## config.mk

```make
export PLATFORM = ihp-sg13g2
export DESIGN_NAME = mux4to1_rr_arbiter
export DESIGN_NICKNAME = d
export VERILOG_FILES = /design/src/rtl/mux4to1_rr_arbiter.sv
export SDC_FILE = /design/constraint.sdc
export NUM_CORES = 1
export LEC_CHECK = 0
export ABC_AREA = 1
export BUFFER_PORTS_ARGS = -buffer_cell sg13g2_buf_4
export CAP_MARGIN = 30
export CORE_AREA = 22 22 90 93
export CTS_CLUSTER_DIAMETER = 120
export CTS_CLUSTER_SIZE = 6
export DETAILED_ROUTE_END_ITERATION = 8
export DIE_AREA = 0 0 112 115
export PLACE_DENSITY = 0.6
export SYNTH_ARGS = -nofsm -noshare
export SYNTH_HDL_FRONTEND = slang
export SYNTH_SLANG_ARGS = --single-unit
```

## constraint.sdc

```tcl
create_clock -name clk -period 2.35 [get_ports clk]
set_input_delay 0.235 -clock clk [delete_from_list [all_inputs] [get_ports clk]]
set_output_delay 0.235 -clock clk [all_outputs]
set_load 0.01 [all_outputs]
```

## src/rtl/mux4to1_rr_arbiter.sv

```systemverilog
// Round-robin arbiter driving the select and one-hot grant of a shared 4:1 mux.
// Ownership is bounded to HOLD_MAX cycles while other requesters are waiting.
module mux4to1_rr_arbiter #(
    parameter int HOLD_MAX = 4,
    parameter int CNT_W    = 4
) (
    input  logic       clk,
    input  logic       rst_n,
    input  logic [3:0] Req,
    output logic [1:0] Sel,
    output logic [3:0] Grant,
    output logic       Busy
);

    typedef enum logic {
        ST_IDLE,
        ST_GRANT
    } state_t;

    state_t           r_state;
    logic [1:0]       r_ptr;
    logic [CNT_W-1:0] r_hold;
    logic [3:0]       r_grant;
    logic [1:0]       r_sel;

    state_t           w_nxt_state;
    logic [1:0]       w_nxt_ptr;
    logic [CNT_W-1:0] w_nxt_hold;
    logic [3:0]       w_nxt_grant;
    logic [1:0]       w_nxt_sel;
    logic [3:0]       w_cand;
    logic [2:0]       w_pick;
    logic             w_own_req;

    // Returns {found, index} of the first asserted request scanning ptr, ptr+1, ... mod 4.
    function automatic logic [2:0] f_pick(input logic [3:0] req, input logic [1:0] ptr);
        logic [2:0] res;
        logic [1:0] idx;
        res = '0;
        for (int i = 3; i >= 0; i--) begin
            idx = ptr + 2'(i);
            if (req[idx]) res = {1'b1, idx};
        end
        return res;
    endfunction

    // The current owner is masked out; in IDLE r_grant is zero so all requests compete.
    assign w_cand    = Req & ~r_grant;
    assign w_pick    = f_pick(w_cand, r_ptr);
    assign w_own_req = Req[r_sel];

    always_comb begin
        w_nxt_state = r_state;
        w_nxt_ptr   = r_ptr;
        w_nxt_hold  = r_hold;
        w_nxt_grant = r_grant;
        w_nxt_sel   = r_sel;
        unique case (r_state)
            ST_IDLE: begin
                if (w_pick[2]) begin
                    w_nxt_state = ST_GRANT;
                    w_nxt_ptr   = w_pick[1:0] + 2'd1;
                    w_nxt_hold  = CNT_W'(1);
                    w_nxt_grant = 4'b0001 << w_pick[1:0];
                    w_nxt_sel   = w_pick[1:0];
                end
            end
            ST_GRANT: begin
                if (w_own_req && (r_hold < CNT_W'(HOLD_MAX))) begin
                    w_nxt_hold = r_hold + CNT_W'(1);
                end else if (w_pick[2]) begin
                    // Voluntary release or hold expiry with someone waiting: hand off in the same edge.
                    w_nxt_ptr   = w_pick[1:0] + 2'd1;
                    w_nxt_hold  = CNT_W'(1);
                    w_nxt_grant = 4'b0001 << w_pick[1:0];
                    w_nxt_sel   = w_pick[1:0];
                end else if (!w_own_req) begin
                    w_nxt_state = ST_IDLE;
                    w_nxt_grant = 4'b0000;
                end
            end
            default: w_nxt_state = ST_IDLE;
        endcase
    end

    always_ff @(posedge clk or negedge rst_n) begin
        if (!rst_n) begin
            r_state <= ST_IDLE;
            r_ptr   <= 2'd0;
            r_hold  <= '0;
            r_grant <= 4'b0000;
            r_sel   <= 2'd0;
        end else begin
            r_state <= w_nxt_state;
            r_ptr   <= w_nxt_ptr;
            r_hold  <= w_nxt_hold;
            r_grant <= w_nxt_grant;
            r_sel   <= w_nxt_sel;
        end
    end

    assign Grant = r_grant;
    assign Sel   = r_sel;
    assign Busy  = |r_grant;

endmodule
```

==> results_tabular.tex, run 1 <==
\begin{tabular}{lr}
\hline
Metric & Value \\
\hline
\multicolumn{2}{l}{\textbf{Floorplanning}} \\
Number of rows in the core area & 18 \\
Vertical die dimension & 115 um \\
Top-Level Pins & 13 \\
Effective utilization at floorplan & 33.92\% \\
Tapcells & 0 \\
Floorplan die area & 0.01288 sq mm \\
X dimension of the die & 112 um \\
Placeable core area & 0.004605 sq mm \\
\multicolumn{2}{l}{\textbf{Worst setup path}} \\
Crit Path Category & reg -> reg \\
Largest fanout on the critical path & 8 \\
Data arrival time at the worst-slack endpoint & 1.36 ns \\
Required time worst endpoint & 2.40 ns \\
Startpoint Class & flip-flop \\
Category of the worst setup path capture point & flip-flop \\
Endpoint of the worst register-to-register path & Grant[3] \\
Beginning of the worst register-to-register path & r\_ptr[0] \\
Number of cells traversed by the worst register-to-register path & 9 \\
Reg-to-reg setup timing slack & 1.03 ns \\
\multicolumn{2}{l}{\textbf{CTS}} \\
Maximum level of the CTS H-tree & 1 \\
Worst-path clk slew & 0.07 ns \\
Source-to-sink clock delay at the later pin of the worst-skew pair & 0.17 ns \\
Maximum buffer depth of the clock tree & 2 \\
Post-CTS repair timing setup buffer count & 0 \\
Cell at the root of the clock tree & sg13g2\_buf\_2 \\
Post-CTS Hold Buffers & 0 \\
TritonCTS clock tree & built \\
Number of CTS-inserted buffers & 3 \\
Post-CTS resize count & 0 \\
Clock sink total & 13 \\
\multicolumn{2}{l}{\textbf{Yosys}} \\
Area contributors post-synth & sg13g2\_dfrbpq\_1 (41\%), sg13g2\_nand3\_1 (9.9\%), sg13g2\_nand2\_1 (9.8\%), sg13g2\_nand2\_2 (6.3\%), sg13g2\_a21oi\_1 (4.6\%) \\
Largest area contributor in the netlist & sg13g2\_dfrbpq\_1 \\
Mapped Nets & 120 \\
Share of the synthesized area in the top cell type & 40.77\% \\
Total of warnings raised by yosys & 1 \\
Share of the yosys chip area belonging to registers & 40.77\% \\
Post-Synthesis Mean Instance Area & 13.70 sq um \\
Register bit total from synthesis & 13 \\
Post-Synthesis Cells & 114 \\
Distinct cell type count after synthesis & 20 \\
Syn Std Cell Area & 0.001562 sq mm \\
\multicolumn{2}{l}{\textbf{Placement}} \\
Final RePlAce weighted congestion & 0.4885 \\
Number of port buffers & 12 \\
Half-perimeter wire length after placement & 2.176 mm \\
\multicolumn{2}{l}{\textbf{Route}} \\
Post-route DRC & 0 \\
Per-cell via count in the routed design & 5.654 \\
Total via count after detailed routing & 735 \\
Total routed wirelength & 2.617 mm \\
Post-route ant nets & 0 \\
Number of search-and-repair iterations in the first detailed-routing pass & 4 \\
First DRT Iteration DRCs & 20 \\
Post-DR wirelength/cell & 20.13 um \\
\multicolumn{2}{l}{\textbf{Timing}} \\
Final Hold Slack & 0.2686 ns \\
Number of failing setup endpoints in the final timing report & 0 \\
Post-route fraction of the period consumed by the critical path & 55.96\% \\
Clock tree skew after final layout & 0.0009034 ns \\
Total negative slack for setup checks & 0 ns \\
Count of pins over their slew limit & 0 \\
Number of failing hold endpoints at the final stage & 0 \\
Setup repair after global routing missed its margin & no \\
Min Tclk post-route & 1.315 ns \\
Relative max-transition margin & 90.52\% \\
Pins over their fanout limit & 0 \\
Worst slew pin tran & 0.2378 ns \\
Fmax achieved & 760.4 MHz \\
\multicolumn{2}{l}{\textbf{Final layout}} \\
Antenna Cells & 0 \\
Most common cell after layout, fill and taps aside & sg13g2\_nand2\_1 \\
Layout overhead on the synthesized area & 10.80\% \\
Top library cells by usage in the layout, fill and taps aside & sg13g2\_nand2\_1 (21), sg13g2\_nand3\_1 (17), sg13g2\_dfrbpq\_1 (13), sg13g2\_buf\_4 (12), sg13g2\_inv\_1 (11) \\
Final net count & 137 \\
Share of final-layout standard cells stronger than drive strength 1 & 26.15\% \\
\multicolumn{2}{l}{\textbf{Global routing}} \\
Number of global-route vias before repair & 763 \\
Wire length of the first global-routing pass & 4.284 mm \\
Sum of overflow across all layers after global routing & 0 \\
Pin count of the biggest net entering global routing & 9 \\
Aggregate global-route resource usage & 2.990\% \\
Antenna violations before repair & 0 \\
\multicolumn{2}{l}{\textbf{Job}} \\
MaxCap Viol Count & 0 \\
\multicolumn{2}{l}{\textbf{Run status}} \\
Run status & completed \\
\multicolumn{2}{l}{\textbf{Min path}} \\
Hold Path Class & in -> async \\
\hline
\end{tabular}
synthesized netlist by cell type:
library cell	number
sg13g2_dfrbpq_1	13
sg13g2_a21oi_1	8
sg13g2_nor2_1	10
sg13g2_inv_4	5
sg13g2_inv_1	10
sg13g2_nand2_2	9
sg13g2_xnor2_1	1
sg13g2_nand2b_1	2
sg13g2_nand4_1	3
sg13g2_nand2_1	21
sg13g2_and2_1	1
sg13g2_nor2b_1	2
sg13g2_o21ai_1	5
sg13g2_nand3_1	17
sg13g2_a21o_1	1
sg13g2_inv_8	2
sg13g2_nor2b_2	1
sg13g2_and2_2	1
sg13g2_buf_16	1
sg13g2_nor2_2	1
metrics by stage:
stage	util, %	std cells	area [sq um]	worst slack [ns]
floorplan	-	114	1562	1.309
global placement	36.88	126	1698	1.110
finish	37.59	130	1731	1.035
CTS	37.59	130	1731	1.047
detailed placement	36.88	126	1698	1.076
global route	37.59	130	1731	0.9260
state kept, by name, summed over array words and instances (netlist names):
| name | flops |
|---|---|
| r_state | 1 |
| Sel | 2 |
| Grant | 4 |
| r_hold | 4 |
| r_ptr | 2 |
routing by layer:
layer   global-route usage (%)  vias up  share of wire, %  routed length [um]
Metal1                       -      408                 -                   -
Metal2                   7.260      320                51                1329
Metal3                   5.014        7                47                1236
Metal4                       0        0               2.0                  52
Metal5                       0        -                 0                   0
worst max-delay path, stage by stage (launching register included):
cell and delay [ns]:
sg13g2_dfrbpq_1 0.34, sg13g2_nand3_1 0.21, sg13g2_and2_1 0.14, sg13g2_nand2_2 0.06, sg13g2_nor2b_2 0.05, sg13g2_inv_4 0.04, sg13g2_nand2_2 0.12, sg13g2_inv_4 0.06
sg13g2_nand4_1 0.11, sg13g2_o21ai_1 0.06
logic make-up (layout without fill, tap and decap cells):
logic type / after synthesis / after routing / share of synthesized area [%]
AOI/OAI and AO/OA: 14 / 14 / 8.362
xor gates and xnor gates: 1 / 1 / 0.9292
buffers and inverters: 18 / 34 / 12.20
and+or+nand+nor: 68 / 68 / 37.75
DFF: 13 / 13 / 40.77
final cells by class:
cell class	count	area (sq um)
Clock inverter	1	5.443
Inverter	17	145.2
Clock buffer	3	27.22
Multi-Input combinational cell	83	734.8
Timing Repair Buffer	13	181.4
Sequential cell	13	636.9
Fill cell	308	2874
worst max path at each step:
stage          startpoint       end  slack, ns  cells past startpoint
2_1_floorplan    r_ptr[0]  Grant[2]       1.31                     10
3_3_place_gp     r_ptr[0]  Grant[0]       1.11                      9
3_5_place_dp     r_ptr[0]  Grant[2]       1.08                      9
4_1_cts          r_ptr[0]  Grant[2]       1.05                      9
5_1_grt          r_ptr[0]  Grant[2]       0.93                      9
6_report         r_ptr[0]  Grant[3]       1.03                      9
Power of run 1 is not shown: default switching activity piles up to over one toggle a cycle in this logic, so the estimate is an artifact.
==> run 2, diff against run 1 <==
Settings changed: PLACE_DENSITY 0.6 to 0.62.
Clock period 2.35 ns to 1.1 ns, I/O delays scaled along.
==> results_tabular.tex, run 2 (synthesized netlist as in run 1, its figures left out) <==
\begin{tabular}{lr}
\hline
Metric & Value \\
\hline
\multicolumn{2}{l}{\textbf{Run status}} \\
Run status & complete, but fails checks \\
Violated checks & negative setup slack \\
\multicolumn{2}{l}{\textbf{Timing}} \\
Count of pins over their slew limit & 0 \\
Relative max-transition margin & 94.46\% \\
Clock tree skew after final layout & 0.001644 ns \\
Min Tclk post-route & 1.149 ns \\
Number of failing hold endpoints at the final stage & 0 \\
Worst slew pin tran & 0.1389 ns \\
Setup repair after global routing missed its margin & yes \\
Fmax achieved & 870.3 MHz \\
Post-route fraction of the period consumed by the critical path & 104.5\% \\
Total negative slack for setup checks & -0.2239 ns \\
Pins over their fanout limit & 0 \\
Final critical-path setup slack & -0.04910 ns \\
Number of failing setup endpoints in the final timing report & 8 \\
\multicolumn{2}{l}{\textbf{Route}} \\
Number of search-and-repair iterations in the first detailed-routing pass & 4 \\
Post-route ant nets & 0 \\
Post-route DRC & 0 \\
Total via count after detailed routing & 884 \\
Per-cell via count in the routed design & 5.200 \\
Total routed wirelength & 3.310 mm \\
First DRT Iteration DRCs & 69 \\
Post-DR wirelength/cell & 19.47 um \\
\multicolumn{2}{l}{\textbf{Worst setup path}} \\
Category of the worst setup path capture point & flip-flop \\
Worst path buffer plus inverter count & 4 \\
Endpoint of the worst register-to-register path & Grant[2] \\
Required time worst endpoint & 1.14 ns \\
Data arrival time at the worst-slack endpoint & 1.19 ns \\
Startpoint Class & flip-flop \\
Number of cells traversed by the worst register-to-register path & 12 \\
Largest fanout on the critical path & 7 \\
Largest stage delay on the critical path & 0.20 ns \\
Kind of cell with the highest combined delay on the critical path & simple AND/OR/NAND/NOR gates \\
Critical path, cell by cell & buf\_8 -> inv\_8 -> nand3\_1 -> nand2\_2 -> inv\_4 -> nand2\_2 -> nor2b\_2 -> inv\_4 -> nand2\_2 -> nand2\_2 -> nand3\_1 -> o21ai\_1 \\
Beginning of the worst register-to-register path & r\_ptr[0] \\
Cell with the largest stage delay on the worst path & sg13g2\_dfrbpq\_1 \\
Crit Path Category & reg -> reg \\
Reg-to-reg setup timing slack & -0.05 ns \\
Cell seen most often among critical-path stages & sg13g2\_nand2\_2 \\
\multicolumn{2}{l}{\textbf{Global routing}} \\
Metal3 demand-to-capacity share in global routing & 5.577\% \\
Antenna violations before repair & 0 \\
Metal2 track demand over resource & 9.953\% \\
Sum of overflow across all layers after global routing & 0 \\
Most used routing layer & Metal2 \\
Metal4 track demand over resource in global routing & 0.03903\% \\
Number of global-route vias before repair & 919 \\
Aggregate global-route resource usage & 3.729\% \\
Wire length of the first global-routing pass & 5.421 mm \\
Pin count of the biggest net entering global routing & 8 \\
\multicolumn{2}{l}{\textbf{CTS}} \\
Maximum level of the CTS H-tree & 1 \\
Number of CTS-inserted buffers & 3 \\
Clock sink total & 13 \\
TritonCTS clock tree & built \\
Worst-path clk slew & 0.07 ns \\
Maximum buffer depth of the clock tree & 2 \\
Source-to-sink clock delay at the later pin of the worst-skew pair & 0.17 ns \\
Cell at the root of the clock tree & sg13g2\_buf\_2 \\
Post-CTS Hold Buffers & 0 \\
\multicolumn{2}{l}{\textbf{Min path}} \\
Hold Path Class & in -> async \\
\multicolumn{2}{l}{\textbf{Floorplanning}} \\
Number of rows in the core area & 18 \\
Vertical die dimension & 115 um \\
Tapcells & 0 \\
X dimension of the die & 112 um \\
Placeable core area & 0.004605 sq mm \\
Floorplan die area & 0.01288 sq mm \\
Top-Level Pins & 13 \\
Effective utilization at floorplan & 33.92\% \\
\multicolumn{2}{l}{\textbf{Final layout}} \\
Area of all placed cells without fillers & 0.002112 sq mm \\
Share of final-layout standard cells stronger than drive strength 1 & 33.53\% \\
Final net count & 177 \\
Layout overhead on the synthesized area & 35.19\% \\
Antenna Cells & 0 \\
Most common cell after layout, fill and taps aside & sg13g2\_buf\_1 \\
\# fillers & 315 \\
Top library cells by usage in the layout, fill and taps aside & sg13g2\_buf\_1 (36), sg13g2\_nand3\_1 (17), sg13g2\_nand2\_2 (15), sg13g2\_nand2\_1 (15) \\
\multicolumn{2}{l}{\textbf{Job}} \\
MaxCap Viol Count & 0 \\
\multicolumn{2}{l}{\textbf{Placement}} \\
Worst slack at placement & -0.05780 ns \\
Instance area after placement & 0.001934 sq mm \\
Final RePlAce weighted congestion & 0.4773 \\
Number of port buffers & 12 \\
Half-perimeter wire length after placement & 2.602 mm \\
\hline
\end{tabular}
## run 2: worst max-delay path by stage
stage | to | cells after the start | from | slack [ns]
finish | Grant[2] | 12 | r_ptr[0] | -0.05
global placement | Grant[3] | 11 | r_ptr[0] | -0.05
detailed placement | Grant[3] | 11 | r_ptr[0] | -0.06
global route | r_ptr[1] | 13 | r_ptr[0] | -0.18
CTS | Grant[3] | 12 | r_ptr[0] | -0.05
floorplan | Grant[2] | 10 | r_ptr[0] | 0.06
## run 2: area by class of cell
type / instances / area, sq um / area share, %
clock buffers: 3 / 27.22 / 1.289
multi-input cells: 83 / 796.5 / 37.71
flip-flops and latches: 13 / 638.7 / 30.24
inverters: 17 / 148.8 / 7.045
repair buffers: 53 / 495.3 / 23.45
clock inverters: 1 / 5.443 / 0.2577
## run 2: what timing repair did
item / in CTS / in global routing
gates resized for setup: 8 / 13
setup buffers: 8 / 2
endpoints found under the setup margin: 10 / 11
pin swaps: 11 / 5
cloned: 0 / 0
## run 2: per-layer routing
layer   share of wire, %  wire length, um
Metal5                 0                0
Metal4               1.4               45
Metal3                41             1355
Metal2                58             1909
## run 2: through the flow
| stage | instances | utilization, % | hold slack (ns) |
|---|---|---|---|
| detailed placement | 156 | 42.00 | 0.2663 |
| finish | 170 | 45.86 | 0.1364 |
| CTS | 168 | 44.64 | 0.1331 |
| floorplan | 114 | - | 0.2070 |
| global placement | 156 | 42.00 | 0.2689 |
| global route | 170 | 45.86 | 0.1236 |
Power of run 2 is left out for the same reason.
==> run 3, diff against run 2 <==
Settings changed: CORE_AREA 22 22 90 93 to 22 22 85 88, DIE_AREA 0 0 112 115 to 0 0 107 110, PLACE_DENSITY 0.62 to 0.7.
==> results_tabular.tex, run 3 (synthesized netlist as in run 1, its figures left out) <==
\begin{tabular}{lr}
\hline
Metric & Value \\
\hline
\multicolumn{2}{l}{\textbf{Run status}} \\
Run status & complete, but fails checks \\
Violated checks & negative setup slack \\
\multicolumn{2}{l}{\textbf{Global routing}} \\
Sum of overflow across all layers after global routing & 0 \\
Wire length of the first global-routing pass & 4.816 mm \\
Aggregate global-route resource usage & 3.585\% \\
Antenna violations before repair & 0 \\
Pin count of the biggest net entering global routing & 9 \\
Number of global-route vias before repair & 879 \\
\multicolumn{2}{l}{\textbf{Final layout}} \\
Layout overhead on the synthesized area & 36.59\% \\
Final net count & 169 \\
Most common cell after layout, fill and taps aside & sg13g2\_buf\_1 \\
Top library cells by usage in the layout, fill and taps aside & sg13g2\_buf\_1 (25), sg13g2\_nand3\_1 (17), sg13g2\_nand2\_1 (16), sg13g2\_nand2\_2 (14), sg13g2\_dfrbpq\_1 (13) \\
Share of final-layout standard cells stronger than drive strength 1 & 35.80\% \\
Antenna Cells & 0 \\
\multicolumn{2}{l}{\textbf{CTS}} \\
Maximum level of the CTS H-tree & 1 \\
Cell at the root of the clock tree & sg13g2\_buf\_2 \\
TritonCTS clock tree & built \\
Worst-path clk slew & 0.08 ns \\
Number of CTS-inserted buffers & 3 \\
Source-to-sink clock delay at the later pin of the worst-skew pair & 0.17 ns \\
Clock sink total & 13 \\
Maximum buffer depth of the clock tree & 2 \\
\multicolumn{2}{l}{\textbf{Worst setup path}} \\
Worst setup path startpoint & r\_ptr[0] \\
Required time worst endpoint & 1.17 ns \\
Beginning of the worst register-to-register path & r\_ptr[0] \\
Startpoint Class & flip-flop \\
Number of cells traversed by the worst register-to-register path & 13 \\
Reg-to-reg setup timing slack & -0.08 ns \\
Crit Path Category & reg -> reg \\
Endpoint of the worst register-to-register path & r\_ptr[1] \\
Data arrival time at the worst-slack endpoint & 1.25 ns \\
Largest fanout on the critical path & 7 \\
Category of the worst setup path capture point & flip-flop \\
\multicolumn{2}{l}{\textbf{Timing}} \\
Number of failing hold endpoints at the final stage & 0 \\
Worst slew pin tran & 0.2146 ns \\
Number of failing setup endpoints in the final timing report & 9 \\
Clock tree skew after final layout & 0.006688 ns \\
Final critical-path setup slack & -0.08127 ns \\
Post-route fraction of the period consumed by the critical path & 107.4\% \\
Min Tclk post-route & 1.181 ns \\
Relative max-transition margin & 91.44\% \\
Setup repair after global routing missed its margin & yes \\
Fmax achieved & 846.5 MHz \\
Pins over their fanout limit & 0 \\
Total negative slack for setup checks & -0.4460 ns \\
Count of pins over their slew limit & 0 \\
\multicolumn{2}{l}{\textbf{Floorplanning}} \\
Number of rows in the core area & 17 \\
Tapcells & 0 \\
Effective utilization at floorplan & 38.66\% \\
Floorplan die area & 0.01177 sq mm \\
Placeable core area & 0.004041 sq mm \\
X dimension of the die & 107 um \\
Top-Level Pins & 13 \\
Vertical die dimension & 110 um \\
\multicolumn{2}{l}{\textbf{Route}} \\
Per-cell via count in the routed design & 5.531 \\
Post-route DRC & 0 \\
Wire length the detailed router placed on Metal2 & 1.799 mm \\
First DRT Iteration DRCs & 36 \\
Total routed wirelength & 3.130 mm \\
Detail Route Metal4 WL & 28 um \\
Number of search-and-repair iterations in the first detailed-routing pass & 4 \\
Total Metal3 wirelength after detailed routing & 1.302 mm \\
Post-DR wirelength/cell & 19.32 um \\
Total via count after detailed routing & 896 \\
Post-route ant nets & 0 \\
\multicolumn{2}{l}{\textbf{Job}} \\
MaxCap Viol Count & 0 \\
\multicolumn{2}{l}{\textbf{Placement}} \\
Number of port buffers & 12 \\
Half-perimeter wire length after placement & 2.367 mm \\
Final RePlAce weighted congestion & 0.4696 \\
\multicolumn{2}{l}{\textbf{Min path}} \\
Hold Path Class & in -> async \\
\hline
\end{tabular}
[run 3: changes by cell type in the layout (fill, tap and decap cells not counted)]
cell,delta
sg13g2_buf_1,-11
sg13g2_buf_8,+3
sg13g2_buf_16,+1
sg13g2_buf_2,-1
sg13g2_dfrbpq_1,+1
sg13g2_dfrbpq_2,-1
sg13g2_nand2_1,+1
sg13g2_nand2_2,-1
[run 3: worst max-delay path by stage]
stage	end	slack, ns	cells after the start
global placement	r_ptr[1]	-0.02	12
floorplan	Grant[2]	0.06	10
CTS	Grant[3]	-0.03	11
finish	r_ptr[1]	-0.08	13
detailed placement	r_ptr[1]	-0.05	12
global route	Grant[3]	-0.17	11
[run 3: cell type report]
class,count,area (sq um)
clock buffer,3,27.22
fill,226,1907
clock inverter,1,5.443
inverter,17,148.8
sequential,13,636.9
multi-input combinational,83,792.9
timing repair buffer,45,522.5
[run 3: repair_timing]
item                       4_1_cts  5_1_grt
hold endpoints to repair         0        0
cloned                           0        0
resized for setup                8       20
hold buffers                     0        0
setup endpoints to repair       10       13
setup buffers                   10        4
pin swaps                       12       10
[run 3: critical path: stages, from the launching register on]
cell and delay [ns]:
sg13g2_dfrbpq_1 0.20, sg13g2_buf_8 0.09, sg13g2_inv_8 0.03, sg13g2_nand3_1 0.13, sg13g2_buf_1 0.11, sg13g2_a21oi_2 0.07, sg13g2_nor2_2 0.05, sg13g2_nor2_2 0.08
sg13g2_inv_2 0.04, sg13g2_nand2_2 0.05, sg13g2_nand3_1 0.09, sg13g2_nand2_1 0.06, sg13g2_nand2_1 0.05, sg13g2_nand2_1 0.03
[run 3: per-layer routing]
| layer | vias up | global-route usage, % | part of all wire [%] |
|---|---|---|---|
| Metal5 | - | 0 | 0 |
| Metal4 | 0 | 0 | 0.89 |
| Metal3 | 11 | 5.764 | 42 |
| Metal2 | 409 | 8.905 | 57 |
| Metal1 | 476 | - | - |
[run 3: stage by stage]
stage | hold WS [ns] | worst slack (ns) | cell area (sq um) | util [%] | instances
global placement | 0.2691 | -0.02379 | 1860 | 46.03 | 146
detailed placement | 0.2667 | -0.05297 | 1860 | 46.03 | 146
global route | 0.1203 | -0.1674 | 2134 | 52.81 | 162
finish | 0.1271 | -0.08127 | 2134 | 52.81 | 162
floorplan | 0.2070 | 0.05864 | 1562 | - | 114
CTS | 0.1244 | -0.02963 | 1985 | 49.12 | 159
Power of run 3 is left out for the same reason.
